**src/rtl/spi_pkg.sv**
```systemverilog
// Shared SPI mode encodings used by spi_receiver, spi_transmitter and spi_stimulus,
// plus a helper that classifies a synchronized sclk edge as leading or trailing.
package spi_pkg;

   localparam logic SS_ACTIVE_HIGH        = 1'b1;
   localparam logic SCLK_IDLE_LOW         = 1'b0;
   localparam logic PHASE_SAMPLE_LEADING  = 1'b0;
   localparam logic PHASE_SAMPLE_TRAILING = 1'b1;
   localparam logic ORDER_MSB_FIRST       = 1'b1;

   typedef enum logic [1:0] {
      SCLK_NO_EDGE,
      SCLK_LEADING,
      SCLK_TRAILING
   } sclk_edge_t;

   // An edge that lands on the idle level returns to idle, so it is the trailing one.
   function automatic sclk_edge_t classify_sclk(input logic level, input logic rise,
                                                input logic fall, input logic idle_level);
      if (!(rise | fall))
         return SCLK_NO_EDGE;
      return (level == idle_level) ? SCLK_TRAILING : SCLK_LEADING;
   endfunction

endpackage

```
**src/rtl/spi_transmitter_if.sv**
```systemverilog
// Parallel handshake, status and SPI pin bundle for spi_transmitter.
interface spi_transmitter_if #(
   parameter int unsigned bitcount = 8
);
   logic [bitcount-1:0] data;
   logic                load;
   logic                ready;
   logic                ss;
   logic                sclk;
   logic                sdo;
   logic                sdo_enable;
   logic                busy;
   logic                done;
   logic                underrun;

   modport master (
      output data, load, ss, sclk,
      input  ready, sdo, sdo_enable, busy, done, underrun
   );

   modport slave (
      input  data, load, ss, sclk,
      output ready, sdo, sdo_enable, busy, done, underrun
   );
endinterface

```
**src/rtl/spi_input_sync.sv**
```systemverilog
// Two-flop synchronizer plus history register; reports the synchronized level
// and single-cycle rise/fall strobes derived from it.
module spi_input_sync #(
   parameter logic reset_level = 1'b0
) (
   input  logic clock,
   input  logic reset_n,
   input  logic async_in,
   output logic level,
   output logic rise,
   output logic fall
);

   logic [1:0] sync;
   logic       hist;

   // Synchronize the pin and keep one cycle of history for edge detection.
   always_ff @(posedge clock) begin
      if (!reset_n) begin
         sync <= {2{reset_level}};
         hist <= reset_level;
      end else begin
         sync <= {sync[0], async_in};
         hist <= sync[1];
      end
   end

   assign level = sync[1];
   assign rise  = sync[1] & ~hist;
   assign fall  = ~sync[1] & hist;

endmodule

```
**src/rtl/spi_transmitter.sv**
```systemverilog
// Slave-side SPI transmitter: drives sdo from an external ss/sclk pair.
// Optional feature macro: SPI_TRANSMITTER_DOUBLE_BUFFER_EN (adds a holding
// register so consecutive words can follow each other within one frame).
module spi_transmitter
   import spi_pkg::*;
#(
   parameter int unsigned bitcount         = 8,
   parameter logic        ss_polarity      = SS_ACTIVE_HIGH,
   parameter logic        sclk_polarity    = SCLK_IDLE_LOW,
   parameter logic        sclk_phase       = PHASE_SAMPLE_TRAILING,
   parameter logic        msb_first        = ORDER_MSB_FIRST,
   parameter logic        use_gated_output = 1'b1
) (
   input  logic               clock,
   input  logic               reset_n,
   spi_transmitter_if.slave   bus
);

   localparam int unsigned   CW   = $clog2(bitcount);
   localparam logic [CW-1:0] LAST = CW'(bitcount - 1);

   logic ss_lvl, ss_rise, ss_fall;
   logic sclk_lvl, sclk_rise, sclk_fall;

   spi_input_sync #(.reset_level(!ss_polarity)) u_ss_sync (
      .clock    (clock),
      .reset_n  (reset_n),
      .async_in (bus.ss),
      .level    (ss_lvl),
      .rise     (ss_rise),
      .fall     (ss_fall)
   );

   spi_input_sync #(.reset_level(sclk_polarity)) u_sclk_sync (
      .clock    (clock),
      .reset_n  (reset_n),
      .async_in (bus.sclk),
      .level    (sclk_lvl),
      .rise     (sclk_rise),
      .fall     (sclk_fall)
   );

   logic [bitcount-1:0] shreg;
   logic [bitcount-1:0] shreg_shifted;
   logic                full;
   logic                active;
   logic                ur_seen;
   logic                sdo_r;
   logic                done_r;
   logic                underrun_r;
   logic [CW-1:0]       cnt;
   logic                frame_start;
   logic                frame_end;
   logic                edge_ok;
   logic                sample_edge;
   logic                shift_edge;
   logic                head;
   logic                head_next;
   sclk_edge_t          sclk_edge;

`ifdef SPI_TRANSMITTER_DOUBLE_BUFFER_EN
   logic [bitcount-1:0] hold;
   logic                hold_full;
`endif

   // Decode frame boundaries, qualified sclk edges and the bit at the head of the shifter.
   always_comb begin
      frame_start = (ss_rise | ss_fall) & (ss_lvl == ss_polarity);
      frame_end   = (ss_rise | ss_fall) & (ss_lvl != ss_polarity);
      sclk_edge   = classify_sclk(sclk_lvl, sclk_rise, sclk_fall, sclk_polarity);
      // an sclk edge seen together with a frame boundary is dropped
      edge_ok     = active & !(ss_rise | ss_fall);
      if (sclk_phase == PHASE_SAMPLE_LEADING) begin
         sample_edge = edge_ok && (sclk_edge == SCLK_LEADING);
         shift_edge  = edge_ok && (sclk_edge == SCLK_TRAILING);
      end else begin
         sample_edge = edge_ok && (sclk_edge == SCLK_TRAILING);
         shift_edge  = edge_ok && (sclk_edge == SCLK_LEADING);
      end
      if (msb_first) begin
         head          = shreg[bitcount-1];
         head_next     = shreg[bitcount-2];
         shreg_shifted = {shreg[bitcount-2:0], 1'b0};
      end else begin
         head          = shreg[0];
         head_next     = shreg[1];
         shreg_shifted = {1'b0, shreg[bitcount-1:1]};
      end
   end

   // Word buffering, frame tracking, bit shifting and status pulses.
   always_ff @(posedge clock) begin
      if (!reset_n) begin
         shreg      <= '0;
         full       <= 1'b0;
         cnt        <= '0;
         active     <= 1'b0;
         ur_seen    <= 1'b0;
         sdo_r      <= 1'b0;
         done_r     <= 1'b0;
         underrun_r <= 1'b0;
`ifdef SPI_TRANSMITTER_DOUBLE_BUFFER_EN
         hold       <= '0;
         hold_full  <= 1'b0;
`endif
      end else begin
         done_r     <= 1'b0;
         underrun_r <= 1'b0;
`ifdef SPI_TRANSMITTER_DOUBLE_BUFFER_EN
         if (bus.load && !hold_full) begin
            hold      <= bus.data;
            hold_full <= 1'b1;
         end
         // between frames the holding word drops straight into an empty shifter
         if (hold_full && !full && !active) begin
            shreg     <= hold;
            full      <= 1'b1;
            hold_full <= 1'b0;
         end
`else
         if (bus.load && !full && !active) begin
            shreg <= bus.data;
            full  <= 1'b1;
         end
`endif
         if (frame_end) begin
            active  <= 1'b0;
            ur_seen <= 1'b0;
            if (cnt != '0) begin
               shreg <= '0;
               full  <= 1'b0;
               cnt   <= '0;
            end
         end else if (frame_start) begin
            active <= 1'b1;
            if (full) begin
               if (sclk_phase == PHASE_SAMPLE_LEADING)
                  sdo_r <= head;
            end else begin
               underrun_r <= 1'b1;
               ur_seen    <= 1'b1;
               if (sclk_phase == PHASE_SAMPLE_LEADING)
                  sdo_r <= 1'b0;
            end
         end else begin
            // cnt==0 means the head bit has not been presented yet for this word
            if (shift_edge) begin
               if (!full)
                  sdo_r <= 1'b0;
               else if (cnt == '0)
                  sdo_r <= head;
               else begin
                  shreg <= shreg_shifted;
                  sdo_r <= head_next;
               end
            end
            if (sample_edge) begin
               if (full) begin
                  if (cnt == LAST) begin
                     done_r <= 1'b1;
                     cnt    <= '0;
`ifdef SPI_TRANSMITTER_DOUBLE_BUFFER_EN
                     if (hold_full) begin
                        shreg     <= hold;
                        hold_full <= 1'b0;
                     end else begin
                        shreg <= '0;
                        full  <= 1'b0;
                     end
`else
                     shreg <= '0;
                     full  <= 1'b0;
`endif
                  end else begin
                     cnt <= cnt + 1'b1;
                  end
               end else if (!ur_seen) begin
                  underrun_r <= 1'b1;
                  ur_seen    <= 1'b1;
               end
            end
         end
      end
   end

`ifdef SPI_TRANSMITTER_DOUBLE_BUFFER_EN
   assign bus.ready = !hold_full;
`else
   assign bus.ready = !full && !active;
`endif

   assign bus.sdo        = use_gated_output ? (active & sdo_r) : sdo_r;
   assign bus.sdo_enable = active;
   assign bus.busy       = active;
   assign bus.done       = done_r;
   assign bus.underrun   = underrun_r;

endmodule

```
**src/flat_wrapper.sv**
```systemverilog
// flat-port wrapper written by rule: the top's interface ports become plain ports
module spi_transmitter_flat import spi_pkg::*;
#(
   parameter int unsigned bitcount         = 8,
   parameter logic        ss_polarity      = SS_ACTIVE_HIGH,
   parameter logic        sclk_polarity    = SCLK_IDLE_LOW,
   parameter logic        sclk_phase       = PHASE_SAMPLE_TRAILING,
   parameter logic        msb_first        = ORDER_MSB_FIRST,
   parameter logic        use_gated_output = 1'b1
)
  (clock, reset_n, bus_data, bus_load, bus_ss, bus_sclk, bus_ready, bus_sdo, bus_sdo_enable, bus_busy, bus_done, bus_underrun);
  spi_transmitter_if #(.bitcount(bitcount)) bus_i ();
  input  logic clock;
  input  logic reset_n;
  input wire logic [$bits(bus_i.data)-1:0] bus_data;
  input wire logic [$bits(bus_i.load)-1:0] bus_load;
  input wire logic [$bits(bus_i.ss)-1:0] bus_ss;
  input wire logic [$bits(bus_i.sclk)-1:0] bus_sclk;
  output wire logic [$bits(bus_i.ready)-1:0] bus_ready;
  output wire logic [$bits(bus_i.sdo)-1:0] bus_sdo;
  output wire logic [$bits(bus_i.sdo_enable)-1:0] bus_sdo_enable;
  output wire logic [$bits(bus_i.busy)-1:0] bus_busy;
  output wire logic [$bits(bus_i.done)-1:0] bus_done;
  output wire logic [$bits(bus_i.underrun)-1:0] bus_underrun;
  assign bus_i.data = bus_data;
  assign bus_i.load = bus_load;
  assign bus_i.ss = bus_ss;
  assign bus_i.sclk = bus_sclk;
  assign bus_ready = bus_i.ready;
  assign bus_sdo = bus_i.sdo;
  assign bus_sdo_enable = bus_i.sdo_enable;
  assign bus_busy = bus_i.busy;
  assign bus_done = bus_i.done;
  assign bus_underrun = bus_i.underrun;
  spi_transmitter #(.bitcount(bitcount), .ss_polarity(ss_polarity), .sclk_polarity(sclk_polarity), .sclk_phase(sclk_phase), .msb_first(msb_first), .use_gated_output(use_gated_output)) u_core (.clock(clock), .reset_n(reset_n), .bus(bus_i));
endmodule
```
**config.mk**
```make
export PLATFORM = asap7
export DESIGN_NAME = spi_transmitter_flat
export DESIGN_NICKNAME = d
export VERILOG_FILES = /design/src/rtl/spi_pkg.sv /design/src/rtl/spi_transmitter_if.sv /design/src/rtl/spi_input_sync.sv /design/src/rtl/spi_transmitter.sv /design/src/flat_wrapper.sv
export SDC_FILE = /design/constraint.sdc
export NUM_CORES = 1
export LEC_CHECK = 0
export ABC_AREA = 1
export BUFFER_PORTS_ARGS = -buffer_cell BUFx4_ASAP7_75t_R
export CAP_MARGIN = 10
export CELL_PAD_IN_SITES_DETAIL_PLACEMENT = 1
export CELL_PAD_IN_SITES_GLOBAL_PLACEMENT = 2
export CORE_MARGIN = 1.2
export CORE_UTILIZATION = 36
export CORNER = BC
export DETAILED_ROUTE_END_ITERATION = 10
export GPL_TIMING_DRIVEN = 0
export PLACE_DENSITY_LB_ADDON = 0.08
export SYNTH_ARGS = -nofsm -noshare
export SYNTH_HDL_FRONTEND = slang
export SYNTH_SLANG_ARGS = --single-unit
```
**constraint.sdc**
```tcl
# times in ps, capacitances in fF
create_clock -name clock -period 240 [get_ports clock]
set_clock_uncertainty 5 [all_clocks]
set_input_delay 24 -clock clock [delete_from_list [all_inputs] [get_ports clock]]
set_output_delay 24 -clock clock [all_outputs]
set_load 1 [all_outputs]
```
==> tab_implementation.tex, run 1 <==
\begin{tabular}{lr}
\hline
Metric & Value \\
\hline
\multicolumn{2}{l}{\textbf{Die}} \\
Die width & around 9.3 um \\
Number of standard-cell rows in the floorplan & 24 \\
Y dimension of the die & 9.25 um \\
Io pins & 19 \\
Core footprint & 44.1 um\^{}2 \\
Effective utilization at floorplan & 0.383 \\
Die area & approximately 86 um\^{}2 \\
\multicolumn{2}{l}{\textbf{Logic synthesis}} \\
Post-synthesis share of cell area spent on xor and xnor gates & 0 \\
Post-Synthesis Cells & 131 \\
Library cell with the largest summed area after synthesis & DFFHQNx1 \\
Number of nets in the synthesized netlist & 144 \\
Simple-gate area share of the yosys netlist & 0.311 \\
Fraction of the mapped netlist area in adder cells & 0 \\
Most area-consuming cells after synthesis & DFFHQNx1 40\%, NOR2x1 9.3\%, AOI21x1 8.3\%, AO21x1 5.2\%, NAND2x1 5.2\% \\
Cell variety after synth & 21 \\
Number of synthesized register bits & 23 \\
Share of the synthesized area in the top cell type & 0.397 \\
Compound-cell area share of the yosys netlist & 0.223 \\
Largest family of logic cells by synthesized area & simple AND/OR/NAND/NOR gates \\
Yosys Warn Count & 1 \\
Portion of the post-synthesis area used by sequential elements & 0.397 \\
Synthesized cell area & 16.9 um\^{}2 \\
Syn avg cell area & between 0.1 and 0.15 um\^{}2 \\
\multicolumn{2}{l}{\textbf{Route}} \\
Number of nets still failing antenna checks after routing & 0 \\
Final routed wire length divided by cell count & 1.56 um \\
Via count & roughly 1100 \\
Total detailed-routing wirelength & 316 um \\
Via/cell ratio & 5.56 \\
Residual DRC count & 0 \\
Pre-antenna DRT Iters & 2 \\
First-iteration detailed-routing DRC count & 12 \\
\multicolumn{2}{l}{\textbf{Power and ir drop}} \\
Power per unit of standard cell area & 14500 nW/um\^{}2 \\
Int Power & between 0.2 and 0.25 mW \\
Peak supply drop & around 0.0026 V \\
Power consumption & between 0.3 and 0.4 mW \\
Clock Power Share & 0.307 \\
Part of the total power dissipated in combinational logic & 0.168 \\
Sequential power share & 0.525 \\
Switching share of power & 0.258 \\
Switching power of the nets & approximately 0.077 mW \\
Leakage component of the power & $\sim$12 nW \\
\multicolumn{2}{l}{\textbf{Setup path}} \\
Largest incremental delay on the critical path & around 59 ps \\
Max FO, Critical Path & 10 \\
Slowest cell on the critical path & DFFHQNx1 \\
CP top delay family & flip-flops \\
Crit path buffers/inverters & 2 \\
Chain of cells forming the critical path & BUFx2, AND2x2, BUFx4 \\
WP data arrival & between 150 and 200 ps \\
Critical path data required time & about 210 ps \\
Kind of critical path & flop to output pin \\
Worst setup SP type & flop \\
Critical path capture point type & output pin \\
\multicolumn{2}{l}{\textbf{Clocking}} \\
Number of buffers added to fix hold violations after cts & 2 \\
CTS Sinks & 23 \\
Number of buffers created by CTS & 3 \\
Max Root-Sink Buffers & 2 \\
Count of buffers added by post-CTS timing repair for setup & 0 \\
Clock transition at the registers of the reported paths & between 30 and 40 ps \\
TritonCTS clock tree & done \\
Number of H-tree levels & 1 \\
CTS root buf & BUFx2 \\
CTS resizes & 0 \\
Source-to-sink clock delay at the later pin of the worst-skew pair & 37 ps \\
\multicolumn{2}{l}{\textbf{STA}} \\
Period utilisation layout & 0.811 \\
\# setup viols final & 0 \\
Max Transition Viols Final & 0 \\
Fmax achieved & about 5100 MHz \\
Worst-Margin Slew & between 60 and 70 ps \\
Worst relative slew slack & 0.797 \\
Final hold viol count & 0 \\
Final Critical Period & roughly 190 ps \\
PnR worst setup slack & around 45 ps \\
RSZ-0062 raised after global routing & false \\
Setup TNS & 0 ps \\
\multicolumn{2}{l}{\textbf{Placed design}} \\
Placed inst area & roughly 20 um\^{}2 \\
Place WS & approximately 46 ps \\
Count of input and output buffers & 17 \\
RePlAce Congestion & roughly 0.51 \\
Dpl hpwl & 240 um \\
Placed Instances & between 150 and 200 \\
\multicolumn{2}{l}{\textbf{Finish}} \\
Commonest cells after routing, fill and taps aside & 23 x DFFHQNx1, 18 x NOR2x1, 17 x BUFx4 \\
Final instance area & $\sim$21 um\^{}2 \\
Layout cell share with drive strength beyond 1 & 0.335 \\
Filler-free cell count of the finished design & 203 \\
Most common library cell in the layout ignoring fill and taps & DFFHQNx1 \\
Layout net count & $\sim$170 \\
Area delta synth->final & 22.5\% \\
Total inserted antenna cells & 0 \\
\multicolumn{2}{l}{\textbf{Worst hold path}} \\
Worst Hold Class & input port to flop \\
\multicolumn{2}{l}{\textbf{Global routing}} \\
Layer with the highest usage & M2 \\
Total congestion overflow after global routing & 0 \\
Via count of the first global-routing pass & approximately 1200 \\
M4 Usage GRT & 0.0155 \\
M2 track utilization from global routing & 0.112 \\
Pin count of the biggest net entering global routing & 14 \\
M3 Track Usage GR & 0.0873 \\
Wire length of the first global-routing pass & about 530 um \\
Total global routing track utilization & 0.0477 \\
\multicolumn{2}{l}{\textbf{Job}} \\
Max-Cap Viols & 0 \\
\multicolumn{2}{l}{\textbf{Outcome}} \\
Status & finished clean \\
\hline
\end{tabular}
==> area by class of cell <==
cell class,instances,area [um^2]
Multi-Input combinational cell,87,9.03
Tap cell,48,1.40
Sequential cell,23,6.71
Inverter,14,0.642
Clock buffer,4,0.452
Timing Repair Buffer,20,1.95
Buffer,7,0.525
Fill cell,301,23.4
==> sequential cells by signal (all words and copies together) (netlist names) <==
signal                   count
u_core.ur_seen               1
u_core.cnt                   3
u_core.bus.busy              1
u_core.u_ss_sync.hist        1
u_core.bus.underrun          1
u_core.bus.done              1
u_core.u_ss_sync.sync        2
u_core.full                  1
u_core.u_sclk_sync.sync      2
u_core.shreg                 8
u_core.sdo_r                 1
u_core.u_sclk_sync.hist      1
==> through the flow <==
step | utilization | hold WS, ps
2_1_floorplan | - | 21.2
3_3_place_gp | 0.454 | 28.5
3_5_place_dp | 0.454 | 28.8
4_1_cts | 0.468 | 1.03
5_1_grt | 0.470 | 5.79
6_report | 0.470 | 8.35
==> tightest hold or removal path: stages <==
cell and delay (ps):
BUFx2 10, BUFx4 17, AND2x2 13
==> power groups by stage <==
stage / combinational, mW / clock, mW / sequential, mW
after floorplan: 0.0371 / 0 / 0.163
after global placement: 0.0496 / 0 / 0.163
after detailed placement: 0.0500 / 0 / 0.163
after CTS: 0.0509 / 0.0932 / 0.158
after global routing: 0.0534 / 0.0981 / 0.158
final: 0.0506 / 0.0923 / 0.158
==> logic make-up after synthesis <==
group,Yosys count
AO/OA/AOI/OAI,35
buffers and inverters,21
flip-flops,23
AND/OR/NAND/NOR,52
==> metal layers <==
metal	wire, um	share of wire
M2	142	0.45
M5	12	0.038
M6	0	0
M4	18	0.057
M7	0	0
M3	143	0.45
==> synth_stat cells (all sizes together) <==
cell     n
AND2     8
NAND3    2
DFFHQN  23
AOI21   12
AO21    10
OA211    3
AOI22    1
OR3      1
OR4      8
AND3     2
NOR2    18
NOR3     1
NAND2   12
OAI21    5
BUF      7
INV     14
OA21     4
==> worst paths after layout <==
kind | start | end | slack (ps) | depth (start not counted)
max | u_core.full | bus_ready | 45 | 3
min | bus_sclk | u_core.u_sclk_sync.sync[0] | 8 | 3
max reg2reg | u_core.u_ss_sync.sync[1] | u_core.shreg[7] | 46 | 7
min reg2reg | u_core.u_ss_sync.sync[0] | u_core.u_ss_sync.sync[1] | 30 | 1
Power figures use the tool's default switching activity.
==> run 2: changes to the inputs <==
--- a/config.mk
+++ b/config.mk
@@ -5,13 +5,13 @@
 export SDC_FILE = /design/constraint.sdc
 export NUM_CORES = 1
 export LEC_CHECK = 0
-export ABC_AREA = 1
+export ABC_AREA = 0
 export BUFFER_PORTS_ARGS = -buffer_cell BUFx4_ASAP7_75t_R
 export CAP_MARGIN = 10
 export CELL_PAD_IN_SITES_DETAIL_PLACEMENT = 1
 export CELL_PAD_IN_SITES_GLOBAL_PLACEMENT = 2
 export CORE_MARGIN = 1.2
-export CORE_UTILIZATION = 36
+export CORE_UTILIZATION = 33
 export CORNER = BC
 export DETAILED_ROUTE_END_ITERATION = 10
 export GPL_TIMING_DRIVEN = 0
==> constraint.sdc (replaced) <==
# times in ps, capacitances in fF
create_clock -name clock -period 160 [get_ports clock]
set_clock_uncertainty 5 [all_clocks]
set_input_delay 16 -clock clock [delete_from_list [all_inputs] [get_ports clock]]
set_output_delay 16 -clock clock [all_outputs]
set_load 1 [all_outputs]
==> tab_implementation.tex, run 2 <==
\begin{tabular}{lr}
\hline
Metric & Value \\
\hline
\multicolumn{2}{l}{\textbf{Outcome}} \\
Status & finished, violations left \\
Failing checks & setup timing \\
\multicolumn{2}{l}{\textbf{Placed design}} \\
Placed Instances & 189 (-3.6\%) \\
Placed inst area & 19.2 um\^{}2 (-4.3\%) \\
RePlAce Congestion & 0.490 (-3.0\%) \\
Place WS & -27.8 ps (-73.4 ps) \\
Dpl hpwl & 221 um (-8.0\%) \\
Count of input and output buffers & 18 (+1) \\
\multicolumn{2}{l}{\textbf{Setup path}} \\
Max FO, Critical Path & 8 (-2) \\
Worst setup SP type & flop \\
Critical path data required time & 192 ps (-19 ps) \\
Kind of critical path & flop to flop \\
Critical path capture point type & flop \\
WP data arrival & 209 ps (+44 ps) \\
\multicolumn{2}{l}{\textbf{Global routing}} \\
Total congestion overflow after global routing & 0 (unchanged) \\
Via count of the first global-routing pass & 1121 (-3.4\%) \\
Pin count of the biggest net entering global routing & 14 (unchanged) \\
Wire length of the first global-routing pass & 507 um (-4.5\%) \\
Total global routing track utilization & 0.0456 (-0.00212) \\
\multicolumn{2}{l}{\textbf{Route}} \\
Via/cell ratio & 5.62 (+1.0\%) \\
First-iteration detailed-routing DRC count & 16 (+4) \\
Via count & 1129 (unchanged) \\
Residual DRC count & 0 (unchanged) \\
Final routed wire length divided by cell count & 1.52 um (-2.2\%) \\
Pre-antenna DRT Iters & 4 (+2) \\
Total detailed-routing wirelength & 306 um (-3.2\%) \\
M2 wire length & 129 um (-9.2\%) \\
M4 layer wire length in the routed design & 19 um (+5.6\%) \\
Number of nets still failing antenna checks after routing & 0 (unchanged) \\
M3 WL & 144 um (+0.70\%) \\
\multicolumn{2}{l}{\textbf{Logic synthesis}} \\
Syn avg cell area & 0.131 um\^{}2 (+1.6\%) \\
Library cell with the largest summed area after synthesis & DFFHQNx1 \\
Number of nets in the synthesized netlist & 134 (-6.9\%) \\
Post-Synthesis Cells & 121 (-7.6\%) \\
Portion of the post-synthesis area used by sequential elements & 0.423 (+0.0259) \\
Most numerous cell types in the synthesized netlist & 23 x DFFHQNx1, 17 x INVx1, 15 x NOR2x1, 10 x AO21x1 \\
Number of synthesized register bits & 23 (unchanged) \\
Cell variety after synth & 29 (+38\%) \\
Primary FF master, synth & DFFHQNx1 \\
Most area-consuming cells after synthesis & DFFHQNx1 42\%, NOR2x1 8.3\%, AO21x1 5.5\%, AO32x1 5.1\%, INVx1 4.7\% \\
Yosys Warn Count & 1 (unchanged) \\
Cell with the most instances after synthesis & DFFHQNx1 \\
Share of the synthesized area in the top cell type & 0.423 (+0.0259) \\
Synthesized cell area & 15.9 um\^{}2 (-6.1\%) \\
Ys async rst share & 0 (unchanged) \\
\multicolumn{2}{l}{\textbf{Finish}} \\
Layout net count & 165 (-2.4\%) \\
FF+latch area & 6.72 um\^{}2 (+0.22\%) \\
Filler-free cell count of the finished design & 201 (-0.99\%) \\
Largest registers & u\_core.shreg x8, u\_core.cnt x3 \\
Area of combinational cells with multiple inputs & 7.81 um\^{}2 (-13\%) \\
Register bank with the most flops & u\_core.shreg \\
Area delta synth->final & 29.0\% \\
Number of fill cells & 301 (unchanged) \\
Layout cell share with drive strength beyond 1 & 0.411 (+0.0751) \\
Commonest cells after routing, fill and taps aside & 22 x DFFHQNx1, 17 x BUFx4, 16 x INVx1, 15 x NOR2x1 \\
Most common library cell in the layout ignoring fill and taps & DFFHQNx1 \\
Final instance area & 20.5 um\^{}2 (-1.1\%) \\
Total inserted antenna cells & 0 (unchanged) \\
Number of flip-flops in the largest register & 8 (unchanged) \\
\multicolumn{2}{l}{\textbf{Power and ir drop}} \\
Int Power & 0.341 mW (+53\%) \\
Power consumption & 0.449 mW (+49\%) \\
Power per unit of standard cell area & 21900 nW/um\^{}2 (+51\%) \\
Switching share of power & 0.241 (-0.0166) \\
Part of the total power dissipated in combinational logic & 0.175 (+0.007) \\
Clock Power Share & 0.305 (-0.002) \\
Sequential power share & 0.520 (-0.005) \\
Switching power of the nets & 0.108 mW (+40\%) \\
Leakage component of the power & 12.6 nW (+4.2\%) \\
Peak supply drop & 0.00376 V (+42\%) \\
\multicolumn{2}{l}{\textbf{Clocking}} \\
Source-to-sink clock delay at the later pin of the worst-skew pair & 36 ps (about the same) \\
CTS root buf & BUFx2 \\
Number of H-tree levels & 1 (unchanged) \\
Max Root-Sink Buffers & 2 (unchanged) \\
Number of buffers created by CTS & 3 (unchanged) \\
TritonCTS clock tree & done \\
Clock transition at the registers of the reported paths & 29 ps (about the same) \\
CTS Sinks & 23 (unchanged) \\
\multicolumn{2}{l}{\textbf{STA}} \\
Final Critical Period & 177 ps \\
PnR worst setup slack & -17.1 ps (-62.5 ps) \\
Period utilisation layout & 1.11 \\
Worst relative slew slack & 0.849 (+0.0526) \\
Max Transition Viols Final & 0 (unchanged) \\
Fmax achieved & between 5000 and 6000 MHz \\
Worst-Margin Slew & 48.3 ps (-16.8 ps) \\
Final hold viol count & 0 (unchanged) \\
RSZ-0062 raised after global routing & true \\
\# setup viols final & 15 (+15) \\
\multicolumn{2}{l}{\textbf{Job}} \\
Max-Cap Viols & 0 (unchanged) \\
\multicolumn{2}{l}{\textbf{Die}} \\
Core footprint & 46.3 um\^{}2 (+5.0\%) \\
Die width & 9.33 um (+0.89\%) \\
Y dimension of the die & 9.33 um (+0.89\%) \\
Effective utilization at floorplan & 0.343 (-0.0406) \\
Io pins & 19 (unchanged) \\
Number of standard-cell rows in the floorplan & 25 (+4.2\%) \\
Die area & 87.1 um\^{}2 (+1.8\%) \\
\multicolumn{2}{l}{\textbf{Worst hold path}} \\
Worst Hold Class & input port to flop \\
\hline
\end{tabular}
-- run 2: cell types whose count changed after synthesis, sizes merged, moves of 3 or more --
cell	change
INV	+3
OR2	+3
AOI21	-12
OR4	-6
NOR2	-3
NAND2	-10
OA211	-3
AND3	+4
AO32	+7
OR5	+3
OAI21	-3
-- run 2: power by group through the flow --
stage / Clock (mW) / Sequential [mW] / Combinational (mW)
floorplan: 0 / 0.241 / 0.0509
global placement: 0 / 0.242 / 0.0703
detailed placement: 0 / 0.242 / 0.0709
CTS: 0.141 / 0.233 / 0.0773
global route: 0.148 / 0.234 / 0.0827
finish: 0.137 / 0.234 / 0.0786
-- run 2: worst paths after layout --
check	cells past startpoint	end	startpoint	slack, ps
max	5	u_core.shreg[1]	u_core.u_ss_sync.hist	-17
min	3	u_core.u_sclk_sync.sync[1]	reset_n	6
max reg2reg	5	u_core.shreg[1]	u_core.u_ss_sync.hist	-17
min reg2reg	1	u_core.u_sclk_sync.sync[1]	u_core.u_sclk_sync.sync[0]	30
-- run 2: routing by layer --
layer	vias to the layer above	part of all wire	global-route usage
M1	469	-	-
M5	0	0.039	0.0209
M4	12	0.062	0.0168
M6	0	0	0
M2	595	0.42	0.0971
M3	53	0.47	0.0877
M7	-	0	0
-- run 2: final cells by class --
class,instances,share of cell area
buffer,7,0.0313
clock buffer,4,0.0221
inverter,17,0.0370
multi-input combinational,73,0.382
sequential,23,0.328
tap,50,0.0712
timing repair buffer,27,0.128
-- run 2: timing repair --
item                                   in CTS  in global routing
pin swaps                                   6                  3
setup endpoints to repair                  15                 18
setup buffers                               4                  0
endpoints found under the hold margin       3                  0
hold buffers                                5                  0
resized for setup                           3                  6
-- run 2: kinds of logic after synthesis --
kind of cell	Yosys count	synth area share
compound gates	27	0.199
xor+xnor	2	0.0211
fa+ha+maj	2	0.0165
buf+inv	25	0.0919
flops	23	0.423
simple gates	42	0.249
-- run 2: critical path, cell delays in order, from the launching register on --
cell	delay, ps
DFFHQNx1	51
XOR2x1	24
OR5x1	29
BUFx3	18
OA21x2	26
AO32x1	24
-- run 2: stage by stage --
step,setup TNS [ps],util,hold slack [ps]
2_1_floorplan,-163,-,13.2
3_5_place_dp,-273,0.414,28.3
6_report,-164,0.442,5.59
4_1_cts,-189,0.440,4.77
5_1_grt,-237,0.442,2.75
3_3_place_gp,-264,0.414,27.9
==> run 3: changes to the inputs <==
--- a/config.mk
+++ b/config.mk
@@ -10,6 +10,7 @@
 export CAP_MARGIN = 10
 export CELL_PAD_IN_SITES_DETAIL_PLACEMENT = 1
 export CELL_PAD_IN_SITES_GLOBAL_PLACEMENT = 2
+export CORE_ASPECT_RATIO = 0.9
 export CORE_MARGIN = 1.2
 export CORE_UTILIZATION = 33
 export CORNER = BC
==> tab_implementation.tex, run 3 (synthesis results as in run 2) <==
\begin{tabular}{lr}
\hline
Metric & Value \\
\hline
\multicolumn{2}{l}{\textbf{Finish}} \\
Largest registers & u\_core.shreg x8, u\_core.cnt x3 \\
Area of combinational cells with multiple inputs & 7.70 um\^{}2 (-1.5\%) \\
Commonest cells after routing, fill and taps aside & 22 x DFFHQNx1, 17 x BUFx4, 16 x INVx1, 15 x NOR2x1, 12 x BUFx3 \\
Filler-free cell count of the finished design & 199 (-1.0\%) \\
Area delta synth->final & 28.0\% \\
Most common library cell in the layout ignoring fill and taps & DFFHQNx1 \\
Number of flip-flops in the largest register & 8 (unchanged) \\
Final instance area & 20.3 um\^{}2 (-0.78\%) \\
Layout cell share with drive strength beyond 1 & 0.412 (+0.00117) \\
FF+latch area & 6.72 um\^{}2 (unchanged) \\
Register bank with the most flops & u\_core.shreg \\
Fraction of the core area covered by cells at the end of the flow & 0.452 (+0.00977) \\
Total inserted antenna cells & 0 (unchanged) \\
Layout net count & 167 (+1.2\%) \\
Number of fill cells & 306 (+1.7\%) \\
\multicolumn{2}{l}{\textbf{Placed design}} \\
Placed Instances & 185 (-2.1\%) \\
Dpl hpwl & 223 um (+1.0\%) \\
Place WS & -25.2 ps (+2.67 ps) \\
RePlAce Congestion & 0.511 (+4.1\%) \\
Count of input and output buffers & 18 (unchanged) \\
Placed inst area & 19.1 um\^{}2 (-0.61\%) \\
\multicolumn{2}{l}{\textbf{Power and ir drop}} \\
Peak supply drop & 0.00573 V (+53\%) \\
Leakage component of the power & 12.9 nW (+2.2\%) \\
Power consumption & 0.411 mW (-8.6\%) \\
Power per unit of standard cell area & 20200 nW/um\^{}2 (-7.9\%) \\
\multicolumn{2}{l}{\textbf{Worst hold path}} \\
Worst Hold Path Cells & 3 (unchanged) \\
Worst Hold Class & input port to flop \\
\multicolumn{2}{l}{\textbf{Die}} \\
Effective utilization at floorplan & 0.353 (+0.0103) \\
Die width & 9.71 um (+4.0\%) \\
Die area & 87.1 um\^{}2 (about the same) \\
Core footprint & 44.9 um\^{}2 (-2.9\%) \\
Number of standard-cell rows in the floorplan & 23 (-8.0\%) \\
Y dimension of the die & 8.98 um (-3.8\%) \\
Io pins & 19 (unchanged) \\
\multicolumn{2}{l}{\textbf{Job}} \\
Max-Cap Viols & 0 (unchanged) \\
\multicolumn{2}{l}{\textbf{Global routing}} \\
Pin count of the biggest net entering global routing & 13 (-1) \\
Total congestion overflow after global routing & 0 (unchanged) \\
Wire length of the first global-routing pass & 508 um (+0.20\%) \\
Via count of the first global-routing pass & 1152 (+2.8\%) \\
Total global routing track utilization & 0.0444 (-0.00112) \\
\multicolumn{2}{l}{\textbf{Clocking}} \\
Max Root-Sink Buffers & 2 (unchanged) \\
Source-to-sink clock delay at the later pin of the worst-skew pair & 36 ps (about the same) \\
CTS Sinks & 23 (unchanged) \\
Number of H-tree levels & 1 (unchanged) \\
Clock transition at the registers of the reported paths & 29 ps (about the same) \\
Number of buffers created by CTS & 3 (unchanged) \\
CTS root buf & BUFx2 \\
TritonCTS clock tree & done \\
\multicolumn{2}{l}{\textbf{Route}} \\
Residual DRC count & 0 (unchanged) \\
Final routed wire length divided by cell count & 1.55 um (+2.0\%) \\
First-iteration detailed-routing DRC count & 17 (+1) \\
Total detailed-routing wirelength & 309 um (+0.98\%) \\
Via count & 1136 (+0.62\%) \\
Pre-antenna DRT Iters & 2 (-2) \\
Number of nets still failing antenna checks after routing & 0 (unchanged) \\
Via/cell ratio & 5.71 (+1.6\%) \\
\multicolumn{2}{l}{\textbf{STA}} \\
Worst relative slew slack & 0.841 (-0.00845) \\
PnR worst setup slack & -16.7 ps (+0.315 ps) \\
Final hold viol count & 0 (unchanged) \\
Setup TNS & -137 ps (+27.4 ps) \\
Period utilisation layout & 1.10 (-0.00197) \\
Hold WS & 1.09 ps (-4.50 ps) \\
RSZ-0062 raised after global routing & true \\
Fmax achieved & 5660 MHz (+0.18\%) \\
Worst-Margin Slew & 51.0 ps (+2.70 ps) \\
Final Critical Period & 177 ps (-0.315 ps) \\
Max Transition Viols Final & 0 (unchanged) \\
\# setup viols final & 12 (-3) \\
\multicolumn{2}{l}{\textbf{Setup path}} \\
Max FO, Critical Path & 6 (-2) \\
Critical path data required time & 183 ps (-9 ps) \\
Worst setup SP type & flop \\
Count of cells along the worst register-to-register path & 5 (unchanged) \\
Critical path capture point type & flop \\
Kind of critical path & flop to flop \\
WP data arrival & 200 ps (-10 ps) \\
\multicolumn{2}{l}{\textbf{Outcome}} \\
Failing checks & setup timing \\
Status & finished, violations left \\
\hline
\end{tabular}
==> run 3: changes by cell type in the layout (fill, tap and decap cells not counted), sizes merged <==
cell and delta:
BUF +2
==> run 3: worst paths after layout <==
check / slack (ps) / end / start
worst max-delay path: -17 / u_core.cnt[0] / u_core.u_ss_sync.hist
worst min-delay path: 1 / u_core.shreg[0] / bus_data[0]
worst max register to register: -17 / u_core.cnt[0] / u_core.u_ss_sync.hist
worst min register to register: 30 / u_core.u_ss_sync.sync[1] / u_core.u_ss_sync.sync[0]
==> run 3: routing by layer <==
| metal | vias to the layer above | share of wire | GRT usage | wire, um |
|---|---|---|---|---|
| M7 | - | 0 | 0 | 0 |
| M6 | 0 | 0 | 0 | 0 |
| M5 | 0 | 0.036 | 0.0139 | 11 |
| M4 | 11 | 0.052 | 0.0191 | 16 |
| M3 | 39 | 0.44 | 0.0815 | 135 |
| M2 | 613 | 0.47 | 0.101 | 145 |
| M1 | 473 | - | - | - |
==> run 3: power breakdown <==
group          total [mW]  internal, mW  switching, mW
logic              0.0770        0.0445         0.0325
clock network       0.100        0.0336         0.0664
registers           0.234         0.227        0.00637
total               0.411         0.305          0.105
==> run 3: layout make-up <==
type / instances / area share
Inverter: 17 / 0.0380
Tap cell: 46 / 0.0660
Multi-Input combinational cell: 73 / 0.379
Sequential cell: 23 / 0.331
Clock buffer: 4 / 0.0144
Buffer: 6 / 0.0309
Timing Repair Buffer: 30 / 0.141
==> run 3: timing repair <==
item,in CTS,in global routing
pin swaps,3,2
gates resized for setup,5,4
endpoints found under the setup margin,15,15
setup buffers,5,4
gates cloned,1,0
hold buffers,2,0
hold endpoints to repair,2,0
==> run 3: worst max-delay path, stage by stage (launching register included) <==
cell and delay (ps):
DFFHQNx1 47, XOR2x1 25, OR5x1 30, BUFx3 18
XOR2x2 24, AND3x1 18
